$ cat src/rtl/pattern_producer.sv
// pattern_producer: framed test-packet source (header, payload, XOR trailer, gap) feeding a downstream FIFO.
module pattern_producer #(
    parameter int          DW    = 32,
    parameter int          LEN_W = 16,
    parameter logic [31:0] SEED  = 32'h1
) (
    input  logic             clk_i,
    input  logic             rst_i,
    input  logic             en_i,
    input  logic [1:0]       mode_i,
    input  logic [LEN_W-1:0] len_i,
    input  logic [LEN_W-1:0] gap_i,
    input  logic [DW-1:0]    const_i,
    input  logic             fifo_full_i,
    input  logic             fifo_almst_full_i,
    output logic             fifo_wr_o,
    output logic [DW-1:0]    data_o,
    output logic             sop_o,
    output logic             eop_o,
    output logic             busy_o,
    output logic [31:0]      pkt_cnt_o,
    output logic             ovf_o
);
    typedef enum logic [2:0] {IDLE, HEADER, PAYLOAD, TRAILER, GAP} state_t;

    state_t             state_q, state_d;
    logic               wr_q, wr_d, sop_q, sop_d, eop_q, eop_d, ovf_q, ovf_d;
    logic [DW-1:0]      data_q, data_d, acc_q, acc_d, walk_q, walk_d, const_q, const_d, pay;
    logic [31:0]        pkt_q, pkt_d, lfsr_q, lfsr_d;
    logic [LEN_W-1:0]   idx_q, idx_d, gcnt_q, gcnt_d, len_q, len_d, gap_q, gap_d;
    logic [1:0]         mode_q, mode_d;
    logic               go;
    state_t             nxt;

    assign go = !fifo_almst_full_i && !fifo_full_i;
    assign nxt = en_i ? HEADER : IDLE;

    always_comb begin
        state_d = state_q;
        wr_d    = 1'b0;
        sop_d   = 1'b0;
        eop_d   = 1'b0;
        data_d  = data_q;
        acc_d   = acc_q;
        walk_d  = walk_q;
        lfsr_d  = lfsr_q;
        pkt_d   = pkt_q;
        idx_d   = idx_q;
        gcnt_d  = gcnt_q;
        len_d   = len_q;
        gap_d   = gap_q;
        mode_d  = mode_q;
        const_d = const_q;
        ovf_d   = ovf_q | (wr_q & fifo_full_i);
        pay     = mode_q == 2'b00 ? DW'(idx_q) :
                  mode_q == 2'b01 ? walk_q :
                  mode_q == 2'b10 ? lfsr_q[DW-1:0] : const_q;
        case (state_q)
            IDLE: state_d = nxt;
            HEADER: if (go) begin
                wr_d    = 1'b1;
                sop_d   = 1'b1;
                data_d  = {8'hA5, pkt_q[DW-9:0]};
                acc_d   = '0;
                idx_d   = '0;
                walk_d  = DW'(1);
                state_d = len_q == '0 ? TRAILER : PAYLOAD;
            end
            PAYLOAD: if (go) begin
                wr_d    = 1'b1;
                data_d  = pay;
                acc_d   = acc_q ^ pay;
                idx_d   = idx_q + LEN_W'(1);
                walk_d  = {walk_q[DW-2:0], walk_q[DW-1]};
                lfsr_d  = mode_q == 2'b10 ? {lfsr_q[30:0], lfsr_q[30] ^ lfsr_q[27]} : lfsr_q;
                state_d = idx_q == len_q - LEN_W'(1) ? TRAILER : PAYLOAD;
            end
            TRAILER: if (go) begin
                wr_d    = 1'b1;
                eop_d   = 1'b1;
                data_d  = acc_q;
                pkt_d   = pkt_q + 32'd1;
                gcnt_d  = '0;
                state_d = gap_q == '0 ? nxt : GAP;
            end
            GAP: begin
                gcnt_d  = gcnt_q + LEN_W'(1);
                state_d = gcnt_q == gap_q - LEN_W'(1) ? nxt : GAP;
            end
            default: state_d = IDLE;
        endcase
        // configuration is captured at every packet start, so it is frozen for the packet's lifetime
        if (state_d == HEADER && state_q != HEADER) begin
            len_d   = len_i;
            gap_d   = gap_i;
            mode_d  = mode_i;
            const_d = const_i;
        end
    end

    always_ff @(posedge clk_i) begin
        if (rst_i) begin
            state_q <= IDLE;
            wr_q    <= 1'b0;
            sop_q   <= 1'b0;
            eop_q   <= 1'b0;
            ovf_q   <= 1'b0;
            data_q  <= '0;
            acc_q   <= '0;
            walk_q  <= '0;
            const_q <= '0;
            pkt_q   <= '0;
            lfsr_q  <= SEED;
            idx_q   <= '0;
            gcnt_q  <= '0;
            len_q   <= '0;
            gap_q   <= '0;
            mode_q  <= '0;
        end else begin
            state_q <= state_d;
            wr_q    <= wr_d;
            sop_q   <= sop_d;
            eop_q   <= eop_d;
            ovf_q   <= ovf_d;
            data_q  <= data_d;
            acc_q   <= acc_d;
            walk_q  <= walk_d;
            const_q <= const_d;
            pkt_q   <= pkt_d;
            lfsr_q  <= lfsr_d;
            idx_q   <= idx_d;
            gcnt_q  <= gcnt_d;
            len_q   <= len_d;
            gap_q   <= gap_d;
            mode_q  <= mode_d;
        end
    end

    assign fifo_wr_o = wr_q;
    assign data_o    = data_q;
    assign sop_o     = sop_q;
    assign eop_o     = eop_q;
    assign busy_o    = state_q != IDLE;
    assign pkt_cnt_o = pkt_q;
    assign ovf_o     = ovf_q;
endmodule

$ cat config.mk
export PLATFORM = ihp-sg13g2
export DESIGN_NAME = pattern_producer
export DESIGN_NICKNAME = d
export VERILOG_FILES = /design/src/rtl/pattern_producer.sv
export SDC_FILE = /design/constraint.sdc
export NUM_CORES = 1
export LEC_CHECK = 0
export BUFFER_PORTS_ARGS = -buffer_cell sg13g2_buf_2
export CAP_MARGIN = 20
export CELL_PAD_IN_SITES_DETAIL_PLACEMENT = 0
export CELL_PAD_IN_SITES_GLOBAL_PLACEMENT = 1
export CORE_ASPECT_RATIO = 1.5
export CORE_MARGIN = 35
export CORE_UTILIZATION = 45
export DETAILED_ROUTE_END_ITERATION = 7
export PLACE_DENSITY = 0.76
export SETUP_SLACK_MARGIN = 0.05
export SLEW_MARGIN = 20
export SYNTH_ARGS = -nofsm -noshare
export SYNTH_HDL_FRONTEND = slang
export SYNTH_SLANG_ARGS = --single-unit
$ cat constraint.sdc
create_clock -name clk_i -period 3.7 [get_ports clk_i]
set_input_delay 0.185 -clock clk_i [delete_from_list [all_inputs] [get_ports clk_i]]
set_output_delay 0.185 -clock clk_i [all_outputs]
set_load 0.02 [all_outputs]
==> impl_metrics.toml, run 1 <==
[outcome]
status = "completed"

[yosys]
synth_ff_type = "dfrbpq_1"
syn_inst = 1621
yosysSeqAreaShare_pct = 48.4
ys_top_cells_by_area = "dfrbpq_1, mux2_1, nand2_1"
synth_most_common_cell = "dfrbpq_1"
synth_top_cell_by_area = "dfrbpq_1"
yosysWarningCount = 1
syn_area_mm2 = 0.0268
synthTopCellsByCount = "dfrbpq_1, nand2_1, nor2b_1"
ys_types = 36
synth_top_area_share_pct = 48.4
yosys_register_bits = 265
avgSynthCellArea_um2 = 16.5

[global_route]
metal2_usage_pct = 16.6
grt_max_degree = 9
grt.busiest_layer = "Metal2"
antenna_found_initial = 0
grt_pass1_wl_um = 82000
grt_util_metal4_pct = 0.0169
grt_pass1_vias = 12200
use_metal3_pct = 11.5
grt_use_total_pct = 6.89
grt_overflow_total = 0

[finish]
nets = 2144
drive_gt1_share_pct = 9.72
antenna_cells = 0
layout.cells.non_filler = 2079
n_fill_cell = 3337
area_delta_synth_final_pct = 19.6

[worst_setup_path]
critPathMaxFanout = 8
cp-end-kind = "flip-flop"
startpoint_type = "flip-flop"
r2r_slack_ns = 1.51
critPathArrivalTime_ns = 2.34
reg2reg_depth = 9
crit_type = "flip-flop to flip-flop"
r2r_end = "len_q[4]$_SDFFE_PP0P_"
crit_required_ns = 3.84
r2r_start = "gap_q[3]$_SDFFE_PP0P_"

[timing]
maxSlewHeadroom_pct = 76.9
worst_pin_slew_ns = 0.579
setup_violations = 0
drv_fanout = 0
tns_ns = 0
clock.fmax_mhz = 456
fin_crit_sh_pct = 59.3
finalClockSkew_ns = 0.00408
finalCriticalPeriod_ns = 2.19
slew_violations = 0
rsz0062_at_grt = "false"
hold_viol = 0

[worst_hold_path]
min_path_type = "primary input to flip-flop"
min_path_cells = 3
min_to = "ovf_o$_SDFF_PP0_"
hold_start = "fifo_full_i"

[pwr]
totalPowerFinal_w = 0.00760
p_leak_nw = 1810
power_density_mw_per_mm2 = 237
vdd_drop_max_mv = 6.18

[detailed_routing]
via_per_inst = 5.59
vias = 11600
wl_per_cell_um = 25.4
first_iter_violations = 530
drc_errors = 0
postRouteAntennaNets = 0
firstDrtPassIters = 5
wl_um = 52700

[floorplan]
taps = 0
floorplan.rows = 78
core_area_mm2 = 0.0587
ios = 140
die_h_um = 369
initial_core_util_pct = 45.7
die_area_mm2 = 0.0994
die_w_um = 269

[job]
max_cap_violations = 0

[clock_tree]
cts_setup_buffers = 0
cts_resized = 0
cts.clk_slew.worst_paths_ns = 0.03
clk_latency_ns = 0.26
h-tree-depth = 3
cts-root-buf = "buf_16"
ctsLongestPathBuffers = 3
hold_buffers = 0
cts_tree = "built"
cts_buffers = 43
clock_sinks = 265

[place]
hpwl_um = 42500
placed_cells = 2028
place_congestion = 0.502
buffer_ports.inserted = 139
## state kept, by name (all words and copies together), names as in the netlist
register,flops
acc_q,32
const_q,32
data_o,32
eop_o,1
fifo_wr_o,1
gap_q,16
gcnt_q,16
idx_q,16
len_q,16
lfsr_q,32
mode_q,2
ovf_o,1
pkt_cnt_o,32
sop_o,1
state_q,3
walk_q,32
## logic make-up (layout without fill, tap and decap cells)
logic type	count (synthesis)	count (layout)	share of synthesized area [%]
and+or+nand+nor	772	772	24.8
xor gates and xnor gates	83	83	4.49
muxes	123	123	9.51
DFF	265	265	48.4
other	1	265	0.0271
AOI/OAI and AO/OA	212	212	7.58
buffers and inverters	165	359	5.17
## critical path, stage by stage (launching register included)
cell and delay (ns):
dfrbpq_1 0.20, nor3_1 0.23, and2_1 0.16, a221oi_1 0.08
nor4_1 0.33, nor4_2 0.11, a21oi_2 0.24, buf_1 0.25
buf_1 0.26, mux2_1 0.22
## cell type report
class                      instances  area (um2)  area share [%]
clock inverter                     1        5.44          0.0170
sequential                       265       13000            40.5
tie                              265        1920            6.00
clock buffer                      50        2270            7.07
inverter                          22         120           0.373
multi-input combinational       1190       12400            38.8
timing repair buffer             286        2330            7.27
## placed cells by master, fill, tap and decap left out, types with 5 or more instances in the layout
cell type,n
a21oi_1,128
a221oi_1,10
a22oi_1,21
and2_1,26
and4_1,5
buf_1,146
buf_16,50
buf_2,140
dfrbpq_1,265
inv_1,23
mux2_1,107
mux4_1,16
nand2_1,220
nand2b_1,21
nand3_1,76
nand3b_1,11
nand4_1,32
nor2_1,139
nor2b_1,140
nor3_1,39
nor4_1,23
nor4_2,6
o21ai_1,49
or2_1,22
tiehi,265
xnor2_1,37
xor2_1,46
## metrics by stage
step	hold slack, ns	setup WS (ns)	area [um2]	utilization, %
floorplan	0.277	2.12	28700	-
global placement	0.279	1.49	29800	50.7
detailed placement	0.281	1.48	29800	50.7
CTS	0.0834	1.47	32100	54.6
global route	0.0901	1.24	32100	54.6
finish	0.119	1.51	32100	54.6
## where the power goes
group,internal [W],switching [W]
Combinational,0.000330,0.000320
Clock,0.00196,0.000910
Sequential,0.00401,0.0000633
Total,0.00631,0.00129
## worst max path at each step
stage | start | endpoint | slack, ns
floorplan | pkt_cnt_o[14]$_SDFFE_PP0P_ | pkt_cnt_o[31]$_SDFFE_PP0P_ | 2.12
global placement | gap_q[3]$_SDFFE_PP0P_ | gap_q[5]$_SDFFE_PP0P_ | 1.49
detailed placement | gap_q[3]$_SDFFE_PP0P_ | len_q[4]$_SDFFE_PP0P_ | 1.48
CTS | gap_q[4]$_SDFFE_PP0P_ | len_q[4]$_SDFFE_PP0P_ | 1.47
global route | gap_q[6]$_SDFFE_PP0P_ | len_q[15]$_SDFFE_PP0P_ | 1.24
finish | gap_q[3]$_SDFFE_PP0P_ | len_q[4]$_SDFFE_PP0P_ | 1.51
## routing by layer
metal   share of wire, %  vias up  wire length [um]
Metal1                 -     6353                 -
Metal2                53     5160             27900
Metal3                46      117             24100
Metal4               1.3        2               699
Metal5             0.042        -                22
No activity file was read; power rests on OpenSTA's default activity.
==> run 2: changes to the inputs <==
--- a/config.mk
+++ b/config.mk
@@ -11,9 +11,9 @@
 export CELL_PAD_IN_SITES_GLOBAL_PLACEMENT = 1
 export CORE_ASPECT_RATIO = 1.5
 export CORE_MARGIN = 35
-export CORE_UTILIZATION = 45
+export CORE_UTILIZATION = 44
 export DETAILED_ROUTE_END_ITERATION = 7
-export PLACE_DENSITY = 0.76
+export PLACE_DENSITY = 0.78
 export SETUP_SLACK_MARGIN = 0.05
 export SLEW_MARGIN = 20
 export SYNTH_ARGS = -nofsm -noshare
==> constraint.sdc (replaced) <==
create_clock -name clk_i -period 1.8 [get_ports clk_i]
set_input_delay 0.09 -clock clk_i [delete_from_list [all_inputs] [get_ports clk_i]]
set_output_delay 0.09 -clock clk_i [all_outputs]
set_load 0.02 [all_outputs]
==> impl_metrics.toml, run 2 (synthesis results as in run 1) <==
[finish]
fin_util_pct = 55.5
layout.cells.most_common_list = "tiehi, dfrbpq_1, nand2_1"
final_common_cell = "tiehi"
area_delta_synth_final_pct = 24.4
antenna_cells = 0
nets = 2236
drive_gt1_share_pct = 12.8
finish.instance_area_mm2 = 0.0334
layout.cells.non_filler = 2171

[floorplan]
ios = 140
die_area_mm2 = 0.101
initial_core_util_pct = 44.6
taps = 0
die_h_um = 372
die_w_um = 272
floorplan.rows = 79
core_area_mm2 = 0.0601

[global_route]
grt_pass1_wl_um = 83400
grt_pass1_vias = 12400
antenna_found_initial = 0
grt_max_degree = 9
grt_use_total_pct = 6.99
grt_overflow_total = 0

[detailed_routing]
first_iter_violations = 512
wl_metal3_um = 24200
wl_um = 54600
vias = 12100
metal4_length_um = 1060
firstDrtPassIters = 5
via_per_inst = 5.58
wl_metal2_um = 29300
drc_errors = 0
wl_per_cell_um = 25.1
postRouteAntennaNets = 0

[clock_tree]
clock_sinks = 265
h-tree-depth = 3
cts.clk_slew.worst_paths_ns = 0.03
cts_tree = "built"
ctsLongestPathBuffers = 3
clk_latency_ns = 0.27
cts_buffers = 43
cts-root-buf = "buf_16"

[timing]
finalClockSkew_ns = 0.00984
fin_ws_ns = 0.120
hold_viol = 0
drv_fanout = 0
rsz0062_at_grt = "true"
fin_crit_sh_pct = 93.3
maxSlewHeadroom_pct = 80.8
setup_violations = 0
clock.fmax_mhz = 595
finalCriticalPeriod_ns = 1.68
slew_violations = 0
worst_pin_slew_ns = 0.482
tns_ns = 0

[worst_setup_path]
critPathMaxFanout = 8
crit_slowest_cell = "nor4_2"
worstPathCellList = "nand3b_1 > nor4_2 > buf_1 > nand4_1 > buf_1 > nor4_2 > nand3_1 > xor2_1 > nor2_1"
critPathArrivalTime_ns = 1.82
crit_family = "simple AND/OR/NAND/NOR gates"
slowest_delay_ns = 0.25
path_buf_inv = 2
crit_type = "flip-flop to flip-flop"
reg2reg_depth = 9
crit_required_ns = 1.94
cp-end-kind = "flip-flop"
path_depth = 9
startpoint_type = "flip-flop"

[pwr]
vdd_drop_max_mv = 29.6
p_leak_nw = 1840
swShare_pct = 17.2
internal-power_w = 0.0132
pwr-share-seq_pct = 52.5
power_switching_w = 0.00275
power_density_mw_per_mm2 = 478
clock_power_share_pct = 37.2
power_frac_comb_pct = 10.3

[place]
placed_cells = 2106
buffer_ports.inserted = 139
place_congestion = 0.521
hpwl_um = 43800
dp_slack_ns = -0.0623
dpl-instance-area_mm2 = 0.0307

[worst_hold_path]
min_path_cells = 3
min_path_type = "primary input to flip-flop"

[outcome]
status = "completed"

[job]
max_cap_violations = 0
==> run 2: changes by cell type in the layout (fill, tap and decap cells not counted), sizes merged <==
cell	before	now
buf	336	427
dlygate4sd3	0	1
==> run 2: worst register-to-register path: cells and delay by family, from the launching register on <==
| family | cells | stage delay (ns) |
|---|---|---|
| AND/OR/NAND/NOR | 6 | 0.94 |
| buffers and inverters | 2 | 0.27 |
| flip-flops | 1 | 0.22 |
| XOR/XNOR | 1 | 0.12 |
==> run 2: stage by stage <==
stage	hold slack, ns	total power, W
6_report	0.0802	0.0159
5_1_grt	0.0375	0.0164
4_1_cts	0.0435	0.0159
3_5_place_dp	0.278	0.00993
3_3_place_gp	0.272	0.00991
2_1_floorplan	0.210	0.00955
==> run 2: cell type report <==
cell class                 instances  area (um2)
clock buffer                      50        2270
clock inverter                     1        5.44
fill                            3364       26700
inverter                          22         122
multi-input combinational       1190       12500
sequential                       265       13000
tie                              265        1920
timing repair buffer             378        3520
==> run 2: path summary, 6_finish.rpt <==
path / from / end / slack (ns)
worst min register to register: ovf_o$_SDFF_PP0_ / ovf_o$_SDFF_PP0_ / 0.28
worst max-delay path: state_q[2]$_SDFF_PP0_ / pkt_cnt_o[20]$_SDFFE_PP0P_ / 0.12
worst max register to register: state_q[2]$_SDFF_PP0_ / pkt_cnt_o[20]$_SDFFE_PP0P_ / 0.12
worst min-delay path: len_i[8] / len_q[8]$_SDFFE_PP0P_ / 0.08
==> run 2: metal layers <==
| layer | share of wire, % | track usage [%] |
|---|---|---|
| Metal2 | 54 | 17.4 |
| Metal3 | 44 | 11.1 |
| Metal4 | 1.9 | 0.0715 |
| Metal5 | 0.057 | 0 |
==> run 2: repair_timing <==
action,4_1_cts,5_1_grt
resized for setup,6,29
endpoints found under the setup margin,61,77
hold buffers,1,0
endpoints found under the hold margin,1,0
pin swaps,4,15
setup buffers,2,11
gates cloned,0,0
==> run 2: power by group through the flow <==
stage | Clock, W | Combinational, W | Sequential [W]
after global placement | 0 | 0.00148 | 0.00843
after CTS | 0.00599 | 0.00152 | 0.00837
after floorplan | 0 | 0.00116 | 0.00838
after detailed placement | 0 | 0.00150 | 0.00843
after global routing | 0.00620 | 0.00178 | 0.00840
final | 0.00593 | 0.00164 | 0.00838
